<file path="src/rtl/versat_databus_arbiter.sv">
// Round-robin arbiter sharing one native databus master port among N_PORTS Versat I/O units.
// A granted unit keeps the bus for up to BURST_MAX completed transactions, or until it drops valid.
`ifndef IO_ADDR_W
`define IO_ADDR_W 32
`endif

module versat_databus_arbiter #(
   parameter int N_PORTS   = 4,
   parameter int DATA_W    = 32,
   parameter int ADDR_W    = `IO_ADDR_W,
   parameter int BURST_MAX = 4
) (
   input  logic                         clk,
   input  logic                         rst,
   input  logic [N_PORTS-1:0]           s_valid,
   output logic [N_PORTS-1:0]           s_ready,
   input  logic [N_PORTS*ADDR_W-1:0]    s_addr,
   input  logic [N_PORTS*DATA_W-1:0]    s_wdata,
   input  logic [N_PORTS*DATA_W/8-1:0]  s_wstrb,
   output logic [N_PORTS*DATA_W-1:0]    s_rdata,
   output logic                         m_valid,
   input  logic                         m_ready,
   output logic [ADDR_W-1:0]            m_addr,
   output logic [DATA_W-1:0]            m_wdata,
   output logic [DATA_W/8-1:0]          m_wstrb,
   input  logic [DATA_W-1:0]            m_rdata,
   output logic [$clog2(N_PORTS)-1:0]   grant,
   output logic                         busy
);

   localparam int GW = $clog2(N_PORTS);
   localparam int SW = DATA_W / 8;
   localparam logic [8:0] BMAX = 9'(BURST_MAX);

   typedef enum logic {ST_IDLE, ST_BUSY} state_t;

   state_t          r_state;
   logic [GW-1:0]   r_grant;
   logic [GW-1:0]   r_last;
   logic [7:0]      r_cnt;
   logic            r_busy;

   logic [GW-1:0]   w_sel;
   logic            w_any;
   logic            w_own_valid;
   logic [8:0]      w_cnt_nxt;

   // Scan downward so the requester closest to last+1 is the final (winning) assignment.
   always_comb begin
      w_sel = r_last;
      w_any = 1'b0;
      for (int k = N_PORTS; k >= 1; k--) begin
         if (s_valid[(int'(r_last) + k) % N_PORTS]) begin
            w_sel = GW'((int'(r_last) + k) % N_PORTS);
            w_any = 1'b1;
         end
      end
   end

   assign w_own_valid = s_valid[r_grant];
   assign w_cnt_nxt   = {1'b0, r_cnt} + 9'd1;

   always_ff @(posedge clk or posedge rst) begin
      if (rst) begin
         r_state <= ST_IDLE;
         r_grant <= '0;
         r_last  <= GW'(N_PORTS - 1);
         r_cnt   <= '0;
         r_busy  <= 1'b0;
      end else begin
         case (r_state)
            ST_IDLE: begin
               if (w_any) begin
                  r_grant <= w_sel;
                  r_cnt   <= '0;
                  r_state <= ST_BUSY;
                  r_busy  <= 1'b1;
               end
            end
            ST_BUSY: begin
               if (!w_own_valid) begin
                  r_last  <= r_grant;
                  r_state <= ST_IDLE;
                  r_busy  <= 1'b0;
               end else if (m_ready) begin
                  r_cnt <= w_cnt_nxt[7:0];
                  if (w_cnt_nxt == BMAX) begin
                     r_last  <= r_grant;
                     r_state <= ST_IDLE;
                     r_busy  <= 1'b0;
                  end
               end
            end
         endcase
      end
   end

   always_comb begin
      m_valid = (r_state == ST_BUSY) && w_own_valid;
      m_addr  = s_addr[r_grant*ADDR_W +: ADDR_W];
      m_wdata = s_wdata[r_grant*DATA_W +: DATA_W];
      m_wstrb = s_wstrb[r_grant*SW +: SW];
      s_ready = '0;
      if (m_valid && m_ready) s_ready[r_grant] = 1'b1;
   end

   assign s_rdata = {N_PORTS{m_rdata}};
   assign grant   = r_grant;
   assign busy    = r_busy;

endmodule

</file>
<file path="config.mk">
export PLATFORM = asap7
export DESIGN_NAME = versat_databus_arbiter
export DESIGN_NICKNAME = d
export VERILOG_FILES = /design/src/rtl/versat_databus_arbiter.sv
export SDC_FILE = /design/constraint.sdc
export NUM_CORES = 1
export LEC_CHECK = 0
export BUFFER_PORTS_ARGS = -buffer_cell BUFx2_ASAP7_75t_R
export CORE_AREA = 2 2 15.8 16
export CORNER = BC
export CTS_CLUSTER_DIAMETER = 20
export DETAILED_ROUTE_END_ITERATION = 10
export DIE_AREA = 0 0 17.8 18
export PLACE_DENSITY = 0.85
export RECOVER_POWER = 25
export SLEW_MARGIN = 20
export SYNTH_ARGS = -nofsm -noshare
export SYNTH_HDL_FRONTEND = slang
export SYNTH_SLANG_ARGS = --single-unit
</file>
<file path="constraint.sdc">
# times in ps, capacitances in fF
create_clock -name clk -period 260 [get_ports clk]
set_clock_uncertainty 15 [all_clocks]
set_input_delay 26 -clock clk [delete_from_list [all_inputs] [get_ports clk]]
set_output_delay 26 -clock clk [all_outputs]
set_load 2 [all_outputs]
</file>
### Word level (Yosys, flattened, before mapping)

Cells that the tools add are included.
W data, S select, Z words.

| cells by class | value |
|---|---|
| equal/unequal tests | 8 |
| shift operators | 3 |
| bitwise gates (word level) | 5 |
| reductions and logical operators | 11 |
| muxes and demuxes | 42 |
| magnitude comparators | 6 |
| add/subtract/negate cells | 5 |

Operators with widths:

| kind | count |
|---|---|
| $shiftx A128 B8 Y32 | 2 |
| $mux W8 | 3 |
| $mux W1 | 22 |
| $lt A3 B4 Y1 const B | 4 |
| $pmux W8 S2 | 1 |
| $shiftx A16 B5 Y4 | 1 |
| $mux W2 | 7 |
| $bmux W1 S2 | 5 |
| $add A8 B1 Y9 const B | 1 |
| $eq A9 B3 Y1 const B | 1 |
| $reduce_and A3 Y1 | 3 |
| $reduce_or A2 Y1 | 4 |
| $ne A2 B2 Y1 const B | 3 |
| $add A2 B1 Y2 const B | 2 |
| $add A2 B2 Y2 const B | 2 |
| $and A1 B1 Y1 const A | 4 |
| $mux W4 | 1 |
| $ne A2 B1 Y1 const B | 2 |
| $pmux W1 S2 | 2 |
| $logic_and A1 B1 Y1 | 3 |
| $lt A2 B3 Y1 const B | 1 |
| $ne A3 B2 Y1 const B | 1 |
| $ne A3 B3 Y1 const B | 1 |
| $demux W1 S2 | 1 |
| 3 further kinds | 3 |

| storage, ports and cells | value |
|---|---|
| output and inout bits | 204 |
| register bits after elaboration | 14 |
| word-level logic and storage cells | 85 |

### Logic depth before layout (Yosys ltp)

Gate-level depths: netlist (run 1).

| depth | value |
|---|---|
| depth after elaboration | 12 |
| depth in mapped cells | 7 |
| depth with buffers taken out | 5 |

### Worst setup path after synthesis (run 1)

Ideal clock, no wire load.

| timing | value |
|---|---|
| path type | register to register |
| start | reg r_cnt[0] |
| end | reg r_last[1] |
| data required time | 230.1 ps |
| library setup time | 14.9 ps |
| arrival | 200.6 ps |
| clock period less this slack | 230.6 ps |
| path buffers | 0 |
| setup slack | 29.4 ps |
| cell stages (with the launch flop) | 6 |
| cell sequence | DFFASRHQNx1 -> OR4x2 -> OR4x1 -> OAI22x1 -> OR3x1 -> AND5x2 |

| between the ends | value |
|---|---|
| cells in the longest elaborated chain, start to end | 4 |

Ends and longest elaborated chain:

| element | line | source |
|---|---|---|
| from (decl) | 40 | `logic [7:0] r_cnt;` |
| from (signal assigned) | 86 | `r_cnt <= w_cnt_nxt[7:0];` |
| $add A8 B1 Y9 | 61 | `assign w_cnt_nxt = {1'b0, r_cnt} + 9'd1;` |
| $eq A9 B3 Y1 | 87 | `if (w_cnt_nxt == BMAX) begin` |
| $ne A2 B1 Y1 (no source line) | -- |  |
| $reduce_and A3 Y1 (no source line) | -- |  |
| to (signal assigned) | 67 | `r_last <= GW'(N_PORTS - 1);` |
| to (signal assigned) | 82 | `r_last <= r_grant;` |
| to (signal assigned) | 88 | `r_last <= r_grant;` |
| to (decl) | 39 | `logic [GW-1:0] r_last;` |

No other way between the ends.
A chain may end at the register's enable or synchronous reset.

### Worst setup path after layout (run 1)

| timing | value |
|---|---|
| start | reg r_grant[0] (netlist: grant[0]) |
| end | out m_addr[5] |

| between the ends | value |
|---|---|
| cells in the longest elaborated chain, start to end | 1 |

Ends and longest elaborated chain:

| element | line | source |
|---|---|---|
| from (decl) | 38 | `logic [GW-1:0] r_grant;` |
| from (signal assigned) | 74 | `r_grant <= w_sel;` |
| $shiftx A128 B8 Y32 | 100 | `m_addr = s_addr[r_grant*ADDR_W +: ADDR_W];` |
| to (decl) | 23 | `output logic [ADDR_W-1:0] m_addr,` |

No other way between the ends.

==> out/qor_table.md, run 1 <==
| Quantity | Value | Unit |
| --- | --- | --- |
| Max-capacitance violation count | 0 | - |
| Syn Std Cell Area | 64.4 | um2 |
| Initial core utilization | 34.1 | % |
| Count of state elements after synthesis | 14 | - |
| Post-Synthesis Cells | 696 | - |
| Worst hold path class | input pin to asynchronous set/reset pin | - |
| Routability congestion estimate from global placement | 0.577 | - |
| Root buffer selected by CTS | BUFx4_ASAP7_75t_R | - |
| Share of synthesized cell area in and, or, nand and nor gates | 36.3 | % |
| Crit Path Max Fanout | 57 | - |
| Clock insertion delay at the later pin of the skew report | 37 | ps |
| Start of the worst register-to-register path | grant[0] | - |
| Cell chain of the critical path | BUFx10, AND2x2, AO21x1, OR2x2, OA21x2, BUFx2 | - |
| Aggregate negative setup slack | -98.9 | ps |
| Cell family contributing the most delay on the critical path | flip-flops | - |
| Primary flip-flop cell chosen by synthesis mapping | DFFASRHQNx1_ASAP7_75t_R | - |
| Fraction of registers with async set/reset | 100 | % |
| Vias in the first global route | 6296 | - |
| Worst-case vdd ir drop | 0.00703 | V |
| Critical Path Start Type | register | - |
| Failing checks | setup timing | - |
| Per-cell via count in the routed design | 6.86 | - |
| Ratio of cells with drive above 1 in the final layout | 74.0 | % |
| M3 GRT Util | 14.7 | % |
| Layout area overhead | 31.6 | % |
| Synthesized-area fraction occupied by adder cells | 0 | % |
| Final design instance area without fill | 84.8 | um2 |
| Warnings, synthesis | 1 | - |
| Cell with the largest stage delay on the worst path | DFFASRHQNx1_ASAP7_75t_R | - |
| Data arrival time of the worst path | 228 | ps |
| CTS tree | done | - |
| Count of final setup violators | 25 | - |
| Sequential fraction of the synthesis area | 8.24 | % |
| Clock Pin Slew Worst Setup and Hold Paths | 14 | ps |
| Status | complete, but fails checks | - |
| Parity-gate share of the synthesized area counting xor and xnor cells | 0 | % |
| Worst stage delay on the critical path | 49 | ps |
| Hold Fails Final Rpt | 0 | - |
| Sum of routed wire length over all layers | 2610 | um |
| Clock sinks | 14 | - |
| Worst Slack Setup Final | -8.89 | ps |
| Busiest grt layer | M2 | - |
| Final worst-path cycle share | 103 | % |
| Total half-perimeter wirelength after legalization and detailed placement | 2190 | um |
| Maximum number of pins on one net before global-route repair | 71 | - |
| Number of nets still failing antenna checks after routing | 0 | - |
| Number of placement rows | 51 | - |
| Overall die height | 18 | um |
| Number of vias in the routed layout | 6926 | - |
| Buffers on Ports | 354 | - |
| Layout net count | 1220 | - |
| Count of pins over their slew limit | 0 | - |
| Average cell area after synthesis | 0.0925 | um2 |
| Number of I/O pins | 515 | - |
| Pwr Density | 33200 | mW/mm2 |
| M4 capacity usage during global routing | 5.37 | % |
| Area fraction in compound gates after synthesis | 34.3 | % |
| Reg2Reg Depth | 6 | - |
| Worst path buffer plus inverter count | 2 | - |
| Clock buffers created by TritonCTS | 3 | - |
| Capture point of the worst reg-to-reg path | r_last[0] | - |
| Peak clock frequency supported by timing | 3720 | MHz |
| Placed cell areas | 82.5 | um2 |
| Number of buffers between clock root and the deepest sink | 2 | - |
| Global-route congestion overflow total | 0 | - |
| Drt first-iter violations | 169 | - |
| Total global-route track usage | 8.86 | % |
| Least-Margin Pin Slew | 120 | ps |
| Dominant combinational cell family by area after synthesis | simple AND/OR/NAND/NOR gates | - |
| CP Data Required Time | 219 | ps |
| Filler Cells Inserted | 960 | - |
| Number of remaining DRC errors | 0 | - |
| Type of the worst setup path | register to output port | - |
| Minimum clock period after layout | 269 | ps |
| Core box area | 189 | um2 |
| Total leakage power | 57.3 | nW |
| Width of the chip | 17.8 | um |
| Nature of the critical path endpoint | output port | - |
| Die Area | 320 | um2 |
| Setup slack on the worst flop-to-flop path | 31 | ps |
| Worst rel slew slack | 62.4 | % |
| Smallest hold slack | 6.30 | ps |
| Setup repair after global routing missed its margin | true | - |
| Global-route wire length before repair | 3660 | um |
| Routed length per placed instance | 2.58 | um |
| M2 layer usage reported by global route | 16.7 | % |
| Number of H-tree branching levels | 1 | - |
| TritonRoute pass-1 iters | 4 | - |
| Diodes inserted | 0 | - |
| Distinct cell type count of the synthesized netlist | 29 | - |
-- per-stage QoR --
step / setup WS (ps) / total power, mW / utilization [%] / std cells
floorplan: 29.4 / 2.14 / - / 709
global placement: 23.9 / 2.64 / 43.7 / 1001
detailed placement: 22.8 / 2.66 / 43.7 / 1001
CTS: 1.81 / 2.77 / 44.3 / 1007
global route: -10.2 / 2.93 / 44.9 / 1010
finish: -8.89 / 2.81 / 44.9 / 1010
-- cell type report --
class	count	area (um2)	share of cell area, %
timing repair buffer	373	28.8	34.0
sequential	14	5.31	6.26
clock buffer	4	0.481	0.568
multi-input combinational	490	45.9	54.1
tie	14	0.612	0.723
inverter	13	0.700	0.826
tap	102	2.97	3.51
-- report_power, final --
part / total, mW / internal (mW) / switching, mW
clock network: 0.0724 / 0.0448 / 0.0276
registers: 0.154 / 0.113 / 0.0409
logic: 2.59 / 1.47 / 1.12
-- layer usage --
| metal | wire length, um | share of wire, % |
|---|---|---|
| M7 | 0 | 0 |
| M2 | 782 | 30 |
| M4 | 413 | 16 |
| M3 | 998 | 38 |
| M6 | 49 | 1.9 |
| M5 | 365 | 14 |
-- state kept, by name (all words and copies together) (netlist names) --
name	cells
busy	1
grant	2
r_cnt	8
r_last	2
r_state	1
-- cells in the mapped netlist, types with 3 or more instances --
cell type	number	area share (%)
AND4x1_ASAP7_75t_R	5	0.79
OR2x2_ASAP7_75t_R	69	9.4
AO21x1_ASAP7_75t_R	143	19
DFFASRHQNx1_ASAP7_75t_R	14	8.2
BUFx2_ASAP7_75t_R	177	20
OA211x2_ASAP7_75t_R	3	0.54
OA21x2_ASAP7_75t_R	76	12
OAI21x1_ASAP7_75t_R	6	1.1
INVx1_ASAP7_75t_R	12	0.81
AND2x2_ASAP7_75t_R	140	19
NOR2x1_ASAP7_75t_R	6	0.81
OR3x1_ASAP7_75t_R	9	1.2
NAND2x1_ASAP7_75t_R	13	1.8
AND3x1_ASAP7_75t_R	4	0.54
-- worst max path at each step --
stage	from	endpoint	cells after the start
3_3_place_gp	grant[0]	m_wdata[26]	7
5_1_grt	grant[0]	m_wstrb[2]	7
3_5_place_dp	grant[0]	m_wdata[26]	7
4_1_cts	grant[0]	m_wdata[26]	7
6_report	grant[0]	m_addr[5]	6
2_1_floorplan	r_cnt[0]	r_last[1]	5
-- worst register-to-register path: stages (launching register included) --
cell and delay, ps:
DFFASRHQNx1_ASAP7_75t_R 48, BUFx10_ASAP7_75t_R 25, NAND2x1_ASAP7_75t_R 22, OA211x2_ASAP7_75t_R 33, OR2x6_ASAP7_75t_R 25, NAND3x1_ASAP7_75t_R 17, AND5x2_ASAP7_75t_R 31
-- placed cells by master (no fill, tap or decap), types with 9 or more instances in the layout --
| cell | instances |
|---|---|
| TIEHIx1_ASAP7_75t_R | 14 |
| OR3x1_ASAP7_75t_R | 9 |
| INVx1_ASAP7_75t_R | 11 |
| OR2x2_ASAP7_75t_R | 68 |
| OA21x2_ASAP7_75t_R | 76 |
| NAND2x1_ASAP7_75t_R | 13 |
| AND2x2_ASAP7_75t_R | 135 |
| AO21x1_ASAP7_75t_R | 143 |
| BUFx2_ASAP7_75t_R | 355 |
| DFFASRHQNx1_ASAP7_75t_R | 14 |
-- repair_timing --
| action | CTS | global route |
|---|---|---|
| hold buffers | 1 | 0 |
| endpoints found under the setup margin | 58 | 58 |
| pin swaps | 0 | 4 |
| gates resized for setup | 11 | 16 |
| endpoints found under the hold margin | 12 | 0 |
| setup buffers | 1 | 0 |
| gates cloned | 0 | 3 |
-- cells by family (layout without fill, tap and decap cells) --
group | after synthesis | in the layout
compound gates | 233 | 233
simple gates | 257 | 257
flops | 14 | 14
buf+inv | 191 | 390
other cells | 1 | 14
Note: power is estimated with default switching activity, not from simulation.
==> run 2, diff against run 1 <==
--- a/config.mk
+++ b/config.mk
@@ -11,7 +11,7 @@
 export CTS_CLUSTER_DIAMETER = 20
 export DETAILED_ROUTE_END_ITERATION = 10
 export DIE_AREA = 0 0 17.8 18
-export PLACE_DENSITY = 0.85
+export PLACE_DENSITY = 0.84
 export RECOVER_POWER = 25
 export SLEW_MARGIN = 20
 export SYNTH_ARGS = -nofsm -noshare
==> run 2 against run 1 <==
Against the previous run: critical path type unchanged; the flow still finishes with violations (setup timing); maximum frequency grew 2.0%; die area stayed put; worst setup slack better by 5.2 ps.
==> out/qor_table.md, run 2 (synthesis results as in run 1) <==
| Quantity | Value | Unit | Delta |
| --- | --- | --- | --- |
| Total leakage power | 59.2 | nW | was 57.3 nW |
| Minimum clock period after layout | 264 | ps | was 269 ps |
| Setup repair after global routing missed its margin | true | - | unchanged |
| Data arrival time of the worst path | 223 | ps | was 228 ps |
| Commonest cells after routing, fill and taps aside | BUFx2_ASAP7_75t_R (342), AO21x1_ASAP7_75t_R (143), AND2x2_ASAP7_75t_R (119), OA21x2_ASAP7_75t_R (76), OR2x2_ASAP7_75t_R (68) | - | was BUFx2_ASAP7_75t_R (355), AO21x1_ASAP7_75t_R (143), AND2x2_ASAP7_75t_R (135), OA21x2_ASAP7_75t_R (76), OR2x2_ASAP7_75t_R (68) |
| Nature of the critical path endpoint | output port | - | unchanged |
| Most common cell after layout, fill and taps aside | BUFx2_ASAP7_75t_R | - | unchanged |
| Drt first-iter violations | 124 | - | was 169 |
| Final worst-path cycle share | 101 | % | was 103% |
| Worst stage delay on the critical path | 43 | ps | was 49 ps |
| Crit Path Max Fanout | 47 | - | was 57 |
| CP Data Required Time | 219 | ps | about the same |
| Vias in the first global route | 6281 | - | was 6296 |
| Count of pins over their slew limit | 0 | - | unchanged |
| Total half-perimeter wirelength after legalization and detailed placement | 2210 | um | was 2190 um |
| Per-cell via count in the routed design | 6.88 | - | was 6.86 |
| Status | complete, but fails checks | - | unchanged |
| Layout area overhead | 34.1 | % | was 31.6% |
| Least-Margin Pin Slew | 95.5 | ps | was 120 ps |
| Total global-route track usage | 9.04 | % | was 8.86% |
| Worst rel slew slack | 70.2 | % | was 62.4% |
| Number of placement rows | 51 | - | unchanged |
| Largest register FFs | 8 | - | unchanged |
| CTS tree | done | - | unchanged |
| Diodes inserted | 0 | - | unchanged |
| Worst hold path class | input pin to asynchronous set/reset pin | - | unchanged |
| Number of I/O pins | 515 | - | unchanged |
| Number of remaining DRC errors | 0 | - | unchanged |
| Routability congestion estimate from global placement | 0.578 | - | was 0.577 |
| Clock Pin Slew Worst Setup and Hold Paths | 14 | ps | about the same |
| Critical Path Start Type | register | - | unchanged |
| Register with the highest flop count | r_cnt | - | unchanged |
| Core box area | 189 | um2 | unchanged |
| Hold Fails Final Rpt | 0 | - | unchanged |
| Worst Slack Setup Final | -3.71 | ps | was -8.89 ps |
| Failing checks | setup timing | - | unchanged |
| Cell with the largest stage delay on the worst path | DFFASRHQNx1_ASAP7_75t_R | - | unchanged |
| Layout net count | 1228 | - | was 1220 |
| Number of buffers between clock root and the deepest sink | 2 | - | unchanged |
| Number of vias in the routed layout | 7005 | - | was 6926 |
| Buffers on Ports | 354 | - | unchanged |
| Ratio of cells with drive above 1 in the final layout | 74.2 | % | was 74.0% |
| Clock sinks | 14 | - | unchanged |
| Count of final setup violators | 21 | - | was 25 |
| Root buffer selected by CTS | BUFx4_ASAP7_75t_R | - | unchanged |
| TritonRoute pass-1 iters | 4 | - | unchanged |
| Final design instance area without fill | 86.4 | um2 | was 84.8 um2 |
| Pwr Density | 33500 | mW/mm2 | was 33200 mW/mm2 |
| Number of nets still failing antenna checks after routing | 0 | - | unchanged |
| Global-route wire length before repair | 3690 | um | was 3660 um |
| Die Area | 320 | um2 | unchanged |
| Overall die height | 18 | um | unchanged |
| Peak clock frequency supported by timing | 3790 | MHz | was 3720 MHz |
| Worst-case vdd ir drop | 0.00893 | V | was 0.00703 V |
| Maximum number of pins on one net before global-route repair | 71 | - | unchanged |
| Clock insertion delay at the later pin of the skew report | 37 | ps | about the same |
| Width of the chip | 17.8 | um | unchanged |
| Global-route congestion overflow total | 0 | - | unchanged |
| Type of the worst setup path | register to output port | - | unchanged |
| Number of H-tree branching levels | 1 | - | unchanged |
| Sum of internal, switching and leakage power | 2.89 | mW | was 2.81 mW |
| Sum of routed wire length over all layers | 2660 | um | was 2610 um |
| Routed length per placed instance | 2.61 | um | was 2.58 um |
| Cell chain of the critical path | BUFx6f, INVx6, BUFx12f, AO21x1, OR2x2, OA21x2, BUFx2 | - | was BUFx10, AND2x2, AO21x1, OR2x2, OA21x2, BUFx2 |
| Placed cell areas | 82.4 | um2 | was 82.5 um2 |
| Initial core utilization | 34.1 | % | unchanged |
| Max-capacitance violation count | 0 | - | unchanged |
| Clock buffers created by TritonCTS | 3 | - | unchanged |
## run 2: changes by cell type in the layout (fill, tap and decap cells not counted), sizes merged
| cell | previous run | this run |
|---|---|---|
| BUF | 377 | 385 |
## run 2: final cells by class
type | count | area, um2
Fill cell | 969 | 102
Tap cell | 102 | 2.97
Inverter | 13 | 0.671
Clock buffer | 4 | 0.481
Sequential cell | 14 | 5.31
Tie cell | 14 | 0.612
Multi-Input combinational cell | 490 | 46.8
Timing Repair Buffer | 381 | 29.5
## run 2: report_power, final
group | total, mW | switching (mW) | internal (mW)
Sequential | 0.152 | 0.0394 | 0.113
Clock | 0.0740 | 0.0292 | 0.0448
Combinational | 2.67 | 1.14 | 1.53
## run 2: worst paths after layout
kind,start,end,slack (ps),cells after the start
setup / recovery,grant[0],m_addr[20],-4,7
hold / removal,rst,grant[0],4,3
setup reg to reg,grant[0],r_cnt[1],20,9
hold reg to reg,busy,busy,25,1
max in group asynchronous,rst,r_last[0],183,3
min in group clk,s_valid[1],r_cnt[1],16,4
## run 2: layer usage
metal / global-route usage, % / wire, um / up-vias
M6: 1.80 / 56 / 6
M2: 17.0 / 794 / 3308
M3: 15.3 / 1020 / 656
M5: 6.16 / 361 / 101
M1: - / - / 2607
M4: 5.47 / 424 / 327
M7: 0 / 0 / -
## run 2: critical path, delay by kind of cell, from the launching register on
kind                   cells  cell delay (ps)
buffers and inverters      4               67
AOI/OAI and AO/OA          2               37
DFF                        1               43
and+or+nand+nor            1               16
## run 2: stage by stage
stage               setup slack (ps)  cells  utilization, %  hold slack (ps)  TNS [ps]
floorplan                       29.4    709               -             15.9         0
global placement                30.2   1001            43.6             23.9         0
finish                         -3.71   1018            45.7             4.47     -38.2
detailed placement              27.8   1001            43.6             24.7         0
CTS                            -4.01   1006            44.3             6.32     -53.9
global route                   -5.77   1018            45.7             6.72     -99.2
## run 2: what timing repair did
item / CTS / global route
cloned: 0 / 1
setup buffers: 0 / 11
pin swaps: 7 / 29
gates resized for setup: 13 / 41
endpoints found under the setup margin: 57 / 68
hold endpoints to repair: 12 / 0
hold buffers: 1 / 0
==> run 3, diff against run 2 <==
--- a/config.mk
+++ b/config.mk
@@ -5,13 +5,13 @@
 export SDC_FILE = /design/constraint.sdc
 export NUM_CORES = 1
 export LEC_CHECK = 0
-export BUFFER_PORTS_ARGS = -buffer_cell BUFx2_ASAP7_75t_R
-export CORE_AREA = 2 2 15.8 16
+export CORE_AREA = 2 2 15.6 15.8
 export CORNER = BC
 export CTS_CLUSTER_DIAMETER = 20
 export DETAILED_ROUTE_END_ITERATION = 10
-export DIE_AREA = 0 0 17.8 18
-export PLACE_DENSITY = 0.84
+export DIE_AREA = 0 0 17.6 17.8
+export DONT_BUFFER_PORTS = 1
+export PLACE_DENSITY = 0.61
 export RECOVER_POWER = 25
 export SLEW_MARGIN = 20
 export SYNTH_ARGS = -nofsm -noshare
==> constraint.sdc (replaced) <==
# times in ps, capacitances in fF
create_clock -name clk -period 292 [get_ports clk]
set_clock_uncertainty 15 [all_clocks]
set_input_delay 29.2 -clock clk [delete_from_list [all_inputs] [get_ports clk]]
set_output_delay 29.2 -clock clk [all_outputs]
set_load 2 [all_outputs]
==> run 3 against run 2 <==
Against the previous run: the run now ends clean; clock power decreased by 12%; sequential share of layout area increased by 3.0 points; power decreased by 28%; non-clock buffer count decreased by 363; worst setup slack improved by 7.1 ps; register-to-register slack improved by 30 ps; worst hold slack got worse by 0.80 ps; via count decreased by 23%; critical endpoint unchanged; largest cell class unchanged.
==> out/qor_table.md, run 3 (synthesis results as in run 1) <==
| Quantity | Value | Unit | Delta |
| --- | --- | --- | --- |
| Overall die height | 17.8 | um | was 18 um |
| Number of H-tree branching levels | 1 | - | unchanged |
| Nature of the critical path endpoint | output port | - | unchanged |
| Cell family contributing the most delay on the critical path | simple AND/OR/NAND/NOR gates | - | was buffers and inverters |
| Drt first-iter violations | 88 | - | was 124 |
| Layout net count | 865 | - | was 1228 |
| Critical Path Start Type | register | - | unchanged |
| CP Data Required Time | 248 | ps | was 219 ps |
| Combinational fraction of design power | 90.3 | % | was 92.2% |
| Die Area | 313 | um2 | was 320 um2 |
| Routability congestion estimate from global placement | 0.563 | - | was 0.578 |
| Least-Margin Pin Slew | 110 | ps | was 95.5 ps |
| Post-Place Worst Slack | 48.8 | ps | was 27.8 ps |
| Number of placement rows | 50 | - | was 51 |
| Cell Int Power | 1.14 | mW | was 1.69 mW |
| TritonRoute pass-1 iters | 4 | - | unchanged |
| Cell with the largest stage delay on the worst path | DFFASRHQNx1_ASAP7_75t_R | - | unchanged |
| Aggregate negative setup slack | 0 | ps | was -38.2 ps |
| Diodes inserted | 0 | - | unchanged |
| Hold Fails Final Rpt | 0 | - | unchanged |
| Per-cell via count in the routed design | 8.23 | - | was 6.88 |
| Global-route congestion overflow total | 0 | - | unchanged |
| Sum of routed wire length over all layers | 2400 | um | was 2660 um |
| Clock buffers created by TritonCTS | 3 | - | unchanged |
| Count of pins over their slew limit | 0 | - | unchanged |
| Width of the chip | 17.6 | um | was 17.8 um |
| Buffers on Ports | 0 | - | was 354 |
| Clock Pin Slew Worst Setup and Hold Paths | 14 | ps | about the same |
| Fraction of the core area covered by cells at the end of the flow | 32.0 | % | was 45.7% |
| Peak clock frequency supported by timing | 3460 | MHz |  |
| Initial core utilization | 35.3 | % | was 34.1% |
| Proportion of power drawn by flip-flops and latches | 6.6 | % | was 5.3% |
| Number of nets still failing antenna checks after routing | 0 | - | unchanged |
| Largest register FFs | 8 | - | unchanged |
| Clock insertion delay at the later pin of the skew report | 37 | ps | about the same |
| Total global-route track usage | 8.31 | % | was 9.04% |
| Most common cell after layout, fill and taps aside | AO21x1_ASAP7_75t_R | - | was BUFx2_ASAP7_75t_R |
| Final worst-path cycle share | 98.8 | % |  |
| Worst hold path class | input pin to asynchronous set/reset pin | - | unchanged |
| Most common cell type on the critical path | BUFx6f_ASAP7_75t_R | - |  |
| Filler Cells Inserted | 854 | - | was 969 |
| Worst-case vdd ir drop | 0.00596 | V | was 0.00893 V |
| Worst path buffer plus inverter count | 3 | - | was 4 |
| Clock sinks | 14 | - | unchanged |
| Vias in the first global route | 4737 | - | was 6281 |
| Minimum clock period after layout | 289 | ps |  |
| Number of I/O pins | 515 | - | unchanged |
| Final design instance area without fill | 58.3 | um2 | was 86.4 um2 |
| Max-capacitance violation count | 0 | - | unchanged |
| Layout area overhead | -9.44 | % | was 34.1% |
| Commonest cells after routing, fill and taps aside | AO21x1_ASAP7_75t_R (143), AND2x2_ASAP7_75t_R (130), OA21x2_ASAP7_75t_R (76), OR2x2_ASAP7_75t_R (69) | - | was BUFx2_ASAP7_75t_R (342), AO21x1_ASAP7_75t_R (143), AND2x2_ASAP7_75t_R (119), OA21x2_ASAP7_75t_R (76), OR2x2_ASAP7_75t_R (68) |
| Cell chain of the critical path | BUFx6f, BUFx3, BUFx6f, AND2x2, AO21x1, OR2x2, OA21x2 | - | was BUFx6f, INVx6, BUFx12f, AO21x1, OR2x2, OA21x2, BUFx2 |
| Total half-perimeter wirelength after legalization and detailed placement | 2030 | um | was 2210 um |
| Ratio of cells with drive above 1 in the final layout | 57.3 | % | was 74.2% |
| Core box area | 182 | um2 | was 189 um2 |
| Worst Slack Setup Final | 3.37 | ps | was -3.71 ps |
| Maximum number of pins on one net before global-route repair | 79 | - | was 71 |
| Placed cell areas | 56.4 | um2 | was 82.4 um2 |
| CTS tree | done | - | unchanged |
| Routed length per placed instance | 3.68 | um | was 2.61 um |
| Total net switching power | 0.951 | mW | was 1.20 mW |
| Clock group share of total power | 3.1 | % | was 2.6% |
| Root buffer selected by CTS | BUFx4_ASAP7_75t_R | - | unchanged |
| Worst rel slew slack | 65.7 | % | was 70.2% |
| Sw Share | 45.6 | % | was 41.7% |
| Number of buffers between clock root and the deepest sink | 2 | - | unchanged |
| Type of the worst setup path | register to output port | - | unchanged |
| Total leakage power | 41.0 | nW | was 59.2 nW |
| Number of vias in the routed layout | 5375 | - | was 7005 |
| Worst stage delay on the critical path | 43 | ps | about the same |
| Setup repair after global routing missed its margin | false | - | was true |
| Count of final setup violators | 0 | - | was 21 |
| Status | completed | - | was complete, but fails checks |
| Data arrival time of the worst path | 244 | ps | was 223 ps |
| Pwr Density | 35800 | mW/mm2 | was 33500 mW/mm2 |
| Number of remaining DRC errors | 0 | - | unchanged |
| Register with the highest flop count | r_cnt | - | unchanged |
| Global-route wire length before repair | 3210 | um | was 3690 um |
| Crit Path Max Fanout | 59 | - | was 47 |
run 3: changes by cell type in the layout (fill, tap and decap cells not counted), moves of 2 or more:
cell / delta
BUFx2_ASAP7_75t_R: -338
BUFx3_ASAP7_75t_R: -20
AND2x2_ASAP7_75t_R: +11
AND2x4_ASAP7_75t_R: -11
BUFx10_ASAP7_75t_R: -2
BUFx12f_ASAP7_75t_R: -2
run 3: power by group through the flow:
| stage | logic, mW | registers (mW) | clock network (mW) |
|---|---|---|---|
| 6_report | 1.88 | 0.138 | 0.0648 |
| 5_1_grt | 1.97 | 0.140 | 0.0685 |
| 4_1_cts | 1.85 | 0.143 | 0.0659 |
| 3_5_place_dp | 1.84 | 0.144 | 0 |
| 3_3_place_gp | 1.84 | 0.144 | 0 |
| 2_1_floorplan | 1.78 | 0.128 | 0 |
run 3: worst paths after layout:
path                       startpoint    endpoint  slack, ps  cells past startpoint
max                          grant[0]  m_addr[20]          3                      7
min reg2reg                      busy        busy         26                      1
max in group asynchronous         rst    r_cnt[3]        218                      5
min                               rst   r_last[1]          4                      4
min in group clk           s_valid[1]    r_cnt[1]          4                      3
max reg2reg                  r_cnt[0]   r_last[1]         50                      5
run 3: through the flow:
step | hold slack (ps) | std cells | total power, mW
floorplan | 19.1 | 709 | 1.90
global placement | 23.6 | 642 | 1.98
detailed placement | 24.4 | 642 | 1.99
CTS | 3.65 | 650 | 2.06
global route | 4.33 | 653 | 2.18
finish | 3.67 | 653 | 2.09
run 3: cell type report:
cell class,count,area [um2],area share [%]
clock buffers,4,0.481,0.825
repair buffers,18,2.33,4.00
multi-input cells,490,46.1,79.0
inverters,13,0.627,1.07
flip-flops and latches,14,5.31,9.10
well taps,100,2.92,5.00
tie cells,14,0.612,1.05
run 3: routing by layer:
metal	wire (um)	GRT usage, %	share of wire, %
M2	649	14.1	27
M4	479	6.88	20
M6	57	2.06	2.4
M5	342	6.12	14
M3	874	13.5	36
M7	0	0	0
run 3: repair_timing:
| action | in CTS | in global routing |
|---|---|---|
| setup endpoints to repair | 0 | 28 |
| setup buffers | 0 | 2 |
| hold buffers | 4 | 0 |
| endpoints found under the hold margin | 13 | 0 |
| resized for setup | 0 | 10 |
run 3: worst min-delay path, stage by stage:
cell and delay, ps:
BUFx2_ASAP7_75t_R 10, BUFx2_ASAP7_75t_R 12, BUFx2_ASAP7_75t_R 12, INVx1_ASAP7_75t_R 11
